**config.mk**
```make
export PLATFORM = asap7
export DESIGN_NAME = dsp_simd_lane_sched
export DESIGN_NICKNAME = d
export VERILOG_FILES = /design/src/rtl/dsp_simd_lane_sched.sv
export SDC_FILE = /design/constraint.sdc
export NUM_CORES = 1
export LEC_CHECK = 0
export BUFFER_PORTS_ARGS = -buffer_cell BUFx2_ASAP7_75t_R
export CAP_MARGIN = 20
export CORE_ASPECT_RATIO = 1.1
export CORE_MARGIN = 2
export CORE_UTILIZATION = 54
export CORNER = WC
export DETAILED_ROUTE_END_ITERATION = 10
export PLACE_DENSITY = 0.88
export SYNTH_ARGS = -nofsm -noshare
export SYNTH_HDL_FRONTEND = slang
export SYNTH_SLANG_ARGS = --single-unit
export TNS_END_PERCENT = 10
```
**constraint.sdc**
```tcl
# times in ps, capacitances in fF
create_clock -name clock -period 731 [get_ports clock]
set_clock_uncertainty 5 [all_clocks]
set_input_delay 73.1 -clock clock [delete_from_list [all_inputs] [get_ports clock]]
set_output_delay 73.1 -clock clock [all_outputs]
set_load 3 [all_outputs]
```
**src/rtl/dsp_simd_lane_sched.sv**
```systemverilog
// rtl/dsp_simd_lane_sched.sv - round-robin packer of up to three requests per cycle onto a shared 3-lane SIMD OR datapath
// Optional grant/idle-lane counters are built when DSP_SIMD_LANE_SCHED_STATS_EN is defined.
module dsp_simd_lane_sched #(
  parameter int width   = 12,
  parameter int num_req = 4,
  parameter int ptr_w   = (num_req > 1) ? $clog2(num_req) : 1
) (
  input  logic                     clock,
  input  logic                     reset,
  input  logic [num_req-1:0]       req_valid,
  output logic [num_req-1:0]       req_ready,
  input  logic [num_req*width-1:0] req_a,
  input  logic [num_req*width-1:0] req_b,
  output logic [num_req-1:0]       rsp_valid,
  output logic [num_req*width-1:0] rsp_data,
  output logic [width-1:0]         lane_a0,
  output logic [width-1:0]         lane_b0,
  output logic [width-1:0]         lane_a1,
  output logic [width-1:0]         lane_b1,
  output logic [width-1:0]         lane_a2,
  output logic [width-1:0]         lane_b2,
  input  logic [width-1:0]         lane_y0,
  input  logic [width-1:0]         lane_y1,
  input  logic [width-1:0]         lane_y2
`ifdef DSP_SIMD_LANE_SCHED_STATS_EN
  ,
  output logic [31:0]              stat_ops,
  output logic [31:0]              stat_idle_lanes
`endif
);

  logic [ptr_w-1:0]         rr_ptr_q, rr_ptr_d;
  logic [num_req-1:0]       grant;
  logic [1:0]               lane_cnt;
  logic [ptr_w-1:0]         last_id;

  logic [2:0]               sel_vld;
  logic [ptr_w-1:0]         sel_id [3];
  logic [width-1:0]         sel_a  [3];
  logic [width-1:0]         sel_b  [3];

  logic [2:0]               lane_vld_q;
  logic [ptr_w-1:0]         lane_id_q [3];
  logic [width-1:0]         lane_a_q  [3];
  logic [width-1:0]         lane_b_q  [3];
  logic [width-1:0]         lane_y    [3];

  logic [num_req-1:0]       rsp_valid_q, rsp_valid_d;
  logic [num_req*width-1:0] rsp_data_q, rsp_data_d;

  // Two passes walk requesters rr_ptr..num_req-1 then 0..rr_ptr-1, giving a wrapped scan
  always_comb begin
    grant    = '0;
    lane_cnt = 2'd0;
    last_id  = rr_ptr_q;
    sel_vld  = '0;
    for (int l = 0; l < 3; l++) begin
      sel_id[l] = '0;
      sel_a[l]  = '0;
      sel_b[l]  = '0;
    end
    for (int p = 0; p < 2; p++) begin
      for (int i = 0; i < num_req; i++) begin
        if (((p == 0) ? (i >= int'(rr_ptr_q)) : (i < int'(rr_ptr_q))) &&
            !reset && req_valid[i] && (lane_cnt != 2'd3)) begin
          grant[i]          = 1'b1;
          sel_vld[lane_cnt] = 1'b1;
          sel_id[lane_cnt]  = ptr_w'(i);
          sel_a[lane_cnt]   = req_a[i*width +: width];
          sel_b[lane_cnt]   = req_b[i*width +: width];
          last_id           = ptr_w'(i);
          lane_cnt          = lane_cnt + 2'd1;
        end
      end
    end
  end

  always_comb begin
    if (int'(last_id) >= num_req - 1) begin
      rr_ptr_d = '0;
    end else begin
      rr_ptr_d = last_id + ptr_w'(1);
    end
  end

  assign req_ready = grant;

  assign lane_y[0] = lane_y0;
  assign lane_y[1] = lane_y1;
  assign lane_y[2] = lane_y2;

  // Results come back combinationally from the issue-register operands
  always_comb begin
    rsp_valid_d = '0;
    rsp_data_d  = rsp_data_q;
    for (int l = 0; l < 3; l++) begin
      if (lane_vld_q[l]) begin
        for (int i = 0; i < num_req; i++) begin
          if (lane_id_q[l] == ptr_w'(i)) begin
            rsp_valid_d[i]               = 1'b1;
            rsp_data_d[i*width +: width] = lane_y[l];
          end
        end
      end
    end
  end

  always_ff @(posedge clock) begin
    if (reset) begin
      rr_ptr_q    <= '0;
      lane_vld_q  <= '0;
      rsp_valid_q <= '0;
      rsp_data_q  <= '0;
      for (int l = 0; l < 3; l++) begin
        lane_id_q[l] <= '0;
        lane_a_q[l]  <= '0;
        lane_b_q[l]  <= '0;
      end
    end else begin
      if (lane_cnt != 2'd0) begin
        rr_ptr_q <= rr_ptr_d;
      end
      lane_vld_q  <= sel_vld;
      rsp_valid_q <= rsp_valid_d;
      rsp_data_q  <= rsp_data_d;
      for (int l = 0; l < 3; l++) begin
        lane_id_q[l] <= sel_id[l];
        lane_a_q[l]  <= sel_a[l];
        lane_b_q[l]  <= sel_b[l];
      end
    end
  end

  assign lane_a0   = lane_a_q[0];
  assign lane_b0   = lane_b_q[0];
  assign lane_a1   = lane_a_q[1];
  assign lane_b1   = lane_b_q[1];
  assign lane_a2   = lane_a_q[2];
  assign lane_b2   = lane_b_q[2];
  assign rsp_valid = rsp_valid_q;
  assign rsp_data  = rsp_data_q;

`ifdef DSP_SIMD_LANE_SCHED_STATS_EN
  logic [31:0] stat_ops_q, stat_ops_d;
  logic [31:0] stat_idle_q, stat_idle_d;

  always_comb begin
    stat_ops_d  = stat_ops_q + 32'(lane_cnt);
    stat_idle_d = stat_idle_q;
    if ((lane_cnt != 2'd0) && (lane_cnt != 2'd3)) begin
      stat_idle_d = stat_idle_q + 32'(2'd3 - lane_cnt);
    end
  end

  always_ff @(posedge clock) begin
    if (reset) begin
      stat_ops_q  <= '0;
      stat_idle_q <= '0;
    end else begin
      stat_ops_q  <= stat_ops_d;
      stat_idle_q <= stat_idle_d;
    end
  end

  assign stat_ops        = stat_ops_q;
  assign stat_idle_lanes = stat_idle_q;
`endif

endmodule

```
==> impl_metrics.csv, run 1 <==
group,metric,value,unit
status,status,"finished, final reports clean",
drt,dr_total_vias,11431,
min_path,whs_path_depth,3,
grt,grt_overflow,0,
power,clkPwrFrac,29.0,%
power,peakVddDrop,2.23,mV
logic_synthesis,synth_area_leaders,"DFFHQNx1 (33%), AO221x1 (13%), BUFx2 (7.2%)",
sta,hold_viol_final,0,
logic_synthesis,synth-seq-area-share,32.8,%
critical_path,arrival,634,ps
sta,fmax,1400,MHz
logic_synthesis,synth_comb_area_leader,"compound AO/OA/AOI/OAI gates",
critical_path,rrSetupSlack,66,ps
die,initial_core_util,55.2,%
clocking,clkSlewWorstSetupHoldPaths,25,ps
place,port_buffers,265,
clocking,cts_setup_buffers,0,
clocking,htreeDepth,4,
sta,finalSetupViolCount,0,
grt,m2_usage,25.2,%
drt,first_pass_iters,4,
drt,dr.first_iter.drc_count,506,
cells_and_area,drive_gt1_share,48.2,%
logic_synthesis,synthAdderAreaFrac,0,%
sta,finalSetupTns,0,ps
critical_path,end_kind,"output pin",
place,dp_hpwl,2700,µm
power,switching_share,31.8,%
power,power.switching,0.200,mW
grt,grt_pass1_vias,9794,
grt,globalRoute.busiestLayer,"M2",
logic_synthesis,synth_cell_type_count,36,
cells_and_area,nNetsFinal,1292,
sta,fin_crit,712,ps
clocking,cts_tree,"done",
die,core_area,218,µm²
logic_synthesis,syn_area_per_cell,0.127,µm²
grt,grt_max_degree,32,
logic_synthesis,synth_fp_nets,1084,
die,row_count,57,
cells_and_area,antenna_cells,0,
logic_synthesis,synth_compound_area_share,40.2,%
die,die-area,358,µm²
logic_synthesis,synth-simple-area-share,13.4,%
critical_path,crit_path_start_kind,"flip-flop",
place,pre_cts_slack,59.5,ps
power,powerDensity,4430,nW/µm²
logic_synthesis,synth-xor-area-share,0.401,%
drt,route.detailed.drc,0,
logic_synthesis,ys_async_sr_fraction,0,%
critical_path,path_class,"flip-flop to output pin",
logic_synthesis,synth_area,120,µm²
clocking,numCtsBuffers,17,
critical_path,r2r_cells,8,
logic_synthesis,yosysWarningCount,4,
logic_synthesis,synthCells,946,
place,gp_congestion,0.609,
sta,maxSlewViolCount,0,
drt,ant_nets,0,
cells_and_area,area_delta_synth_final,18.6,%
power,pwr-share-seq,36.4,%
logic_synthesis,synth_top_area_share,32.8,%
clocking,cts_sinks,135,
sta,fin_ws,19.2,ps
power,combPwrFrac,34.6,%
critical_path,path_max_fanout,27,
sta,rsz0062_at_grt,"false",
cells_and_area,n_fill_cell,1007,
drt,via_per_inst,8.93,
power,p_leak,1840,nW
logic_synthesis,netlist_top_cells_count,"INVx1 (141), DFFHQNx1 (135), BUFx2 (119)",
logic_synthesis,synth_seq_cells,135,
clocking,clock_latency,124,ps
critical_path,critPathRequiredTime,653,ps
sta,fin_crit_sh,97.4,%
logic_synthesis,yosysMostFrequentCell,"INVx1",
grt,grt_pass1_wl,5470,µm
die,die_y,19.6,µm
clocking,clockBufferDepth,2,
die,fp.dieW,18.2,µm
grt,grtUsagem4,5.74,%
min_path,hp-class,"primary input to flip-flop",
grt,grt_usage,11.9,%
logic_synthesis,dominantRegCellSynth,"DFFHQNx1",
drt,post_drt_wl_per_cell,2.93,µm
logic_synthesis,synth_top_area_cell,"DFFHQNx1",
grt,grt_use_m3,23.2,%
die,pin_count,266,
power,cellInternalPower,0.429,mW
sta,max_slew.worst_pin.slew,254,ps
clocking,root_buffer,"BUFx4",
flow_run,max-cap-violations,0,
drt,wl,3760,µm
sta,relSlewSlack,20.6,%
-- sequential cells by signal, indices dropped and copies added (netlist names) --
register,cells
lane_b_q,36
rr_ptr_q,2
rsp_data,48
lane_a_q,36
rsp_valid,4
lane_vld_q,3
lane_id_q,6
-- worst max-delay path, cell delays in order (launching register included) --
cell and delay [ps]:
DFFHQNx2 122, OA211x2 77, OA211x2 75, NOR2x1 40, AND3x1 60, OR2x6 65, AOI21x1 21, BUFx2 44
-- power by group through the flow --
stage,sequential (mW),clock [mW],combinational (mW)
finish,0.230,0.183,0.218
global route,0.231,0.188,0.226
CTS,0.230,0.182,0.217
detailed placement,0.236,0,0.213
global placement,0.235,0,0.211
floorplan,0.232,0,0.165
-- through the flow --
step                hold WS, ps  power [mW]  util [%]  area [µm²]  std cells
finish                     12.0       0.631      65.4         142       1280
global placement           88.8       0.447      61.8         135       1216
detailed placement         89.4       0.449      61.8         135       1216
global route               6.14       0.646      65.4         142       1280
floorplan                  80.8       0.397         -         120        946
CTS                        12.2       0.628      65.4         142       1280
-- logic make-up after synthesis --
group,count (synthesis)
compound gates,361
buf+inv,269
simple gates,178
flops,135
xor+xnor,3
-- layout by cell type, fill, tap and decap left out, drive strengths merged, types with 12 or more instances in the layout --
cell,instances
DFFHQN,135
BUF,340
OA22,46
INV,149
AO32,72
OR2,56
AO221,103
AO21,54
AO222,49
NOR2,17
AND3,26
OR3,18
NAND2,12
AND2,39
-- timing repair --
item                                    CTS  global route
endpoints found under the setup margin    1             1
hold buffers                             33             0
endpoints found under the hold margin    71             0
cloned                                    0             0
resized for setup                         2             2
-- metal layers --
layer	up-vias	wire length (µm)
M7	-	2
M6	2	3
M5	4	238
M4	222	693
M3	1423	1720
M2	5798	1100
M1	3982	-
-- layout make-up --
type	instances	area [µm²]	area share, %
repair buffers	317	23.2	16.3
clock buffers	23	4.75	3.34
well taps	114	3.32	2.33
flip-flops and latches	135	39.4	27.7
clock inverters	8	0.685	0.481
multi-input cells	542	64.9	45.6
inverters	141	6.17	4.33
-- final timing paths --
kind	startpoint	to
worst max-delay path	rr_ptr_q[0]$_SDFFE_PP0P_	req_ready[1]
worst min-delay path	req_b[31]	lane_b_q[0][31]$_SDFF_PP0_
worst max register to register	rr_ptr_q[1]$_SDFFE_PP0P_	lane_a_q[0][4]$_SDFF_PP0_
worst min register to register	rsp_data[31]$_SDFF_PP0_	rsp_data[31]$_SDFF_PP0_
Power figures use the tool's default switching activity.
==> run 2: changes to the inputs <==
CORE_UTILIZATION = 58   (was 54)
PLACE_DENSITY = 0.93   (was 0.88)
SKIP_CTS_REPAIR_TIMING = 1   (was unset)
clock period = 856 ps   (was 731 ps; I/O delays follow)
==> run 2 against run 1 <==
Against the previous run: worst hold slack got worse by 5.7 ps; combinational power decreased by 15%; final cell count decreased by 1.4%; clock power increased by 3%; highest routed layer unchanged; die area decreased by 5.5%; critical path depth increased by 1; count of clock-buffer cells in the layout increased by 2; core utilization increased by 4.8 points; first-iteration DRC count increased by 5.7%; critical path type unchanged; largest power group unchanged; final area about the same; global-route usage increased by 0.56 points; worst setup slack improved by 30 ps.
==> impl_metrics.csv, run 2 (synthesis results as in run 1) <==
group,metric,value,unit
critical_path,path_buf_inv,2,
cells_and_area,antenna_cells,0,
critical_path,cp_top_family,"compound AO/OA/AOI/OAI gates",
critical_path,r2r_cells,8,
sta,finalSetupTns,0,ps
place,port_buffers,265,
critical_path,critPathRequiredTime,765,ps
sta,fmax,1240,MHz
grt,grt_overflow,0,
drt,dr_total_vias,11309,
critical_path,max_stage_delay,147,ps
drt,post_drt_wl_per_cell,3.00,µm
power,peakVddDrop,1.61,mV
clocking,clock_latency,125,ps
sta,holdWs,6.29,ps
sta,finalSetupViolCount,0,
grt,grt_max_degree,32,
sta,fin_crit_sh,94.2,%
clocking,clkSlewWorstSetupHoldPaths,22,ps
critical_path,path_class,"flip-flop to output pin",
status,status,"finished, final reports clean",
die,die_y,19.1,µm
critical_path,crit_path_start_kind,"flip-flop",
die,row_count,55,
flow_run,max-cap-violations,0,
drt,wl_m4,738,µm
grt,grt_pass1_wl,5420,µm
sta,rsz0062_at_grt,"false",
cells_and_area,area_delta_synth_final,18.6,%
die,initial_core_util,59.2,%
die,core_area,203,µm²
power,p_leak,1840,nW
power,power.total,0.571,mW
sta,fin_crit,807,ps
die,die-area,338,µm²
sta,hold_viol_final,0,
cells_and_area,final_common_cell,"BUFx2",
grt,grt_usage,12.5,%
sta,max_slew.worst_pin.slew,275,ps
die,pin_count,266,
critical_path,slowest_stage,"DFFHQNx1",
place,dp_hpwl,2730,µm
die,fp.dieW,17.7,µm
cells_and_area,drive_gt1_share,47.4,%
min_path,whs_path_depth,2,
grt,grt_pass1_vias,9690,
clocking,clockBufferDepth,2,
critical_path,end_kind,"output pin",
min_path,hp-class,"primary input to flip-flop",
critical_path,crit_chain,"BUFx2, OA21x2, AOI211x1, AOI211x1, AND3x1, OR2x2, AOI21x1, BUFx2",
clocking,cts_tree,"done",
place,gp_congestion,0.637,
power,powerDensity,4010,nW/µm²
sta,maxSlewViolCount,0,
clocking,htreeDepth,4,
sta,relSlewSlack,14.0,%
drt,via_per_inst,8.96,
cells_and_area,largest_reg_flops,48,
critical_path,crit_cells,8,
cells_and_area,final_util,70.2,%
clocking,numCtsBuffers,17,
drt,route.detailed.drc,0,
critical_path,arrival,716,ps
drt,ant_nets,0,
clocking,cts_sinks,135,
drt,first_pass_iters,4,
critical_path,path_max_fanout,27,
drt,dr.first_iter.drc_count,535,
drt,highest_layer,"M7",
drt,wl,3780,µm
cells_and_area,mostFrequentLayoutCells,"BUFx2 (304), INVx1 (141), DFFHQNx1 (135), AO221x1 (103), AO32x1 (72)",
cells_and_area,nNetsFinal,1279,
drt,m2_length,992,µm
clocking,root_buffer,"BUFx4",
drt,wl_m3,1750,µm
## run 2: layout make-up
| class | count | area [µm²] |
|---|---|---|
| multi-input cells | 542 | 64.8 |
| inverters | 141 | 6.17 |
| flip-flops and latches | 135 | 39.4 |
| well taps | 110 | 3.21 |
| clock inverters | 5 | 0.394 |
| clock buffers | 25 | 6.31 |
| repair buffers | 304 | 22.2 |
| fillers | 942 | 60.4 |
## run 2: where the power goes
group,leakage [nW],switching (mW),internal [mW],total (mW)
combinational,1340,0.0995,0.0841,0.185
clock,141,0.0620,0.127,0.189
sequential,362,0.0101,0.186,0.197
total,1840,0.172,0.397,0.571
## run 2: routing by layer
layer | vias to the layer above | GRT usage (%)
M4 | 252 | 5.49
M2 | 5592 | 24.7
M7 | - | 0.585
M3 | 1500 | 24.9
M1 | 3955 | -
M6 | 4 | 0
M5 | 6 | 5.71
## run 2: worst reg2reg max path: cells and delay by family, from the launching register on
family,cells,stage delay (ps)
buffers and inverters,1,58
AND/OR/NAND/NOR,5,405
flip-flops,1,140
AO/OA/AOI/OAI,2,125
## run 2: worst paths after layout
path / from / end / slack [ps]
max: rr_ptr_q[1]$_SDFFE_PP0P_ / req_ready[1] / 49
max reg2reg: rr_ptr_q[1]$_SDFFE_PP0P_ / lane_a_q[0][18]$_SDFF_PP0_ / 101
min reg2reg: rsp_data[30]$_SDFF_PP0_ / rsp_data[30]$_SDFF_PP0_ / 89
min: req_a[32] / lane_a_q[0][20]$_SDFF_PP0_ / 6
## run 2: metrics by stage
stage          setup WS, ps  std cells  cell area, µm²
2_1_floorplan           264        946             120
3_5_place_dp           94.1       1206             134
5_1_grt                28.4       1262             142
3_3_place_gp            103       1206             134
6_report               49.5       1262             142
4_1_cts                56.9       1236             141
==> run 3: changes to the inputs <==
clock period = 1010 ps   (was 856 ps; I/O delays follow)
==> run 3 against run 2 <==
Against the previous run: combinational power down 16%; wire length down 1.7%; final area down 0.96%; core utilization down 0.68 points; worst hold slack better by 7.0 ps; sequential power down 15%; largest power group is now the clock network.
==> impl_metrics.csv, run 3 (synthesis results as in run 1) <==
group,metric,value,unit
status,status,"finished, final reports clean",
power,powerDensity,3470,nW/µm²
place,gp_congestion,0.639,
critical_path,r2r-end,"lane_b_q[0][23]$_SDFF_PP0_",
clocking,numCtsBuffers,17,
drt,wl_m4,750,µm
die,row_count,55,
sta,fin_crit_sh,83.4,%
min_path,min_to,"lane_a_q[0][34]$_SDFF_PP0_",
power,p_leak,1820,nW
critical_path,arrival,736,ps
critical_path,crit_top_cell,"AOI21x1",
grt,grt_overflow,0,
cells_and_area,largest_reg_flops,48,
die,die_y,19.1,µm
clocking,root_buffer,"BUFx4",
critical_path,timing.rr.start,"rr_ptr_q[1]$_SDFFE_PP0P_",
grt,grt_pass1_wl,5510,µm
power,peakVddDrop,1.33,mV
drt,dr_total_vias,11124,
die,core_area,203,µm²
clocking,cts_tree,"done",
grt,grt_usage,12.7,%
sta,rsz0062_at_grt,"false",
critical_path,end_kind,"output pin",
place,port_buffers,265,
drt,via_per_inst,9.00,
drt,route.detailed.drc,0,
clocking,clockBufferDepth,2,
die,fp.dieW,17.7,µm
place,dp_hpwl,2730,µm
place,dpl_cell_area,134,µm²
critical_path,rrSetupSlack,196,ps
critical_path,path_buf_inv,1,
sta,hold_viol_final,0,
critical_path,critPathRequiredTime,904,ps
flow_run,max-cap-violations,0,
die,die-area,338,µm²
clocking,clock_latency,124,ps
critical_path,r2r_cells,8,
drt,first_pass_iters,5,
min_path,whs_path_depth,2,
grt,grt_max_degree,29,
grt,grt_pass1_vias,9851,
critical_path,crit_chain,"OA21x2, AOI21x1, AO21x1, AND3x1, OR2x2, AOI21x1, BUFx2",
die,initial_core_util,59.2,%
sta,finalSetupTns,0,ps
clocking,htreeDepth,4,
min_path,min_from,"req_a[22]",
sta,relSlewSlack,13.2,%
cells_and_area,area_delta_synth_final,17.4,%
sta,holdWs,13.3,ps
cells_and_area,seqCellArea,39.4,µm²
drt,m2_length,981,µm
sta,fin_crit,842,ps
critical_path,cp_top_family,"compound AO/OA/AOI/OAI gates",
drt,wl,3720,µm
sta,max_slew.worst_pin.slew,278,ps
cells_and_area,antenna_cells,0,
cells_and_area,drive_gt1_share,46.2,%
critical_path,path_max_fanout,27,
sta,maxSlewViolCount,0,
cells_and_area,post-route-cell-area,141,µm²
cells_and_area,final_common_cell,"BUFx2",
critical_path,path_class,"flip-flop to output pin",
cells_and_area,n_fill_cell,930,
drt,ant_nets,0,
drt,dr.first_iter.drc_count,657,
cells_and_area,nNetsFinal,1251,
drt,wl_m3,1660,µm
clocking,clkSlewWorstSetupHoldPaths,23,ps
critical_path,slowest_stage,"DFFHQNx1",
sta,fmax,1190,MHz
critical_path,max_stage_delay,157,ps
cells_and_area,multiInputGateArea,64.8,µm²
sta,finalSetupViolCount,0,
die,pin_count,266,
drt,post_drt_wl_per_cell,3.01,µm
min_path,hp-class,"primary input to flip-flop",
cells_and_area,mostFrequentLayoutCells,"BUFx2 (278), INVx1 (141), DFFHQNx1 (135), AO221x1 (103), AO32x1 (72)",
clocking,cts_sinks,135,
critical_path,crit_path_start_kind,"flip-flop",
## run 3: worst max-delay path by stage
| stage | cells after the start | slack, ps | endpoint | start |
|---|---|---|---|---|
| 6_report | 7 | 168 | req_ready[1] | rr_ptr_q[1]$_SDFFE_PP0P_ |
| 5_1_grt | 7 | 146 | req_ready[1] | rr_ptr_q[1]$_SDFFE_PP0P_ |
| 4_1_cts | 7 | 183 | req_ready[1] | rr_ptr_q[1]$_SDFFE_PP0P_ |
| 3_5_place_dp | 9 | 163 | lane_b_q[0][18]$_SDFF_PP0_ | reset |
| 3_3_place_gp | 9 | 174 | lane_b_q[0][13]$_SDFF_PP0_ | reset |
| 2_1_floorplan | 10 | 403 | lane_a_q[0][15]$_SDFF_PP0_ | reset |
## run 3: through the flow
stage / utilization, % / setup WS [ps] / std cells / power (mW)
5_1_grt: 69.5 / 146 / 1236 / 0.500
3_5_place_dp: 65.9 / 163 / 1204 / 0.324
2_1_floorplan: - / 403 / 946 / 0.288
4_1_cts: 69.5 / 183 / 1236 / 0.488
6_report: 69.5 / 168 / 1236 / 0.490
3_3_place_gp: 65.9 / 174 / 1204 / 0.322
## run 3: cell type report
type                            count  share of cell area (%)
Clock buffer                       26                    4.66
Clock inverter                      6                   0.568
Inverter                          141                    4.37
Timing Repair Buffer              276                    14.3
Tap cell                          110                    2.27
Multi-Input combinational cell    542                    46.0
Sequential cell                   135                    27.9
## run 3: worst register-to-register path: stages (launching register included)
cell	delay (ps)
DFFHQNx1	157
AND2x2	71
AND5x1	46
BUFx2	86
OR2x2	63
OA211x2	55
OR4x2	126
NAND2x2	113
OA22x2	69
## run 3: metal layers
| metal | share of wire [%] | up-vias | global-route usage, % |
|---|---|---|---|
| M1 | - | 3901 | - |
| M2 | 26 | 5397 | 25.5 |
| M3 | 45 | 1552 | 24.6 |
| M4 | 20 | 272 | 5.78 |
| M5 | 8.7 | 2 | 6.37 |
| M6 | 0 | 0 | 0 |
| M7 | 0 | - | 0 |
## run 3: power breakdown
part / internal [mW] / switching [mW] / leakage [nW] / total (mW)
registers: 0.158 / 0.00898 / 362 / 0.167
clock network: 0.113 / 0.0547 / 151 / 0.168
logic: 0.0702 / 0.0831 / 1310 / 0.155
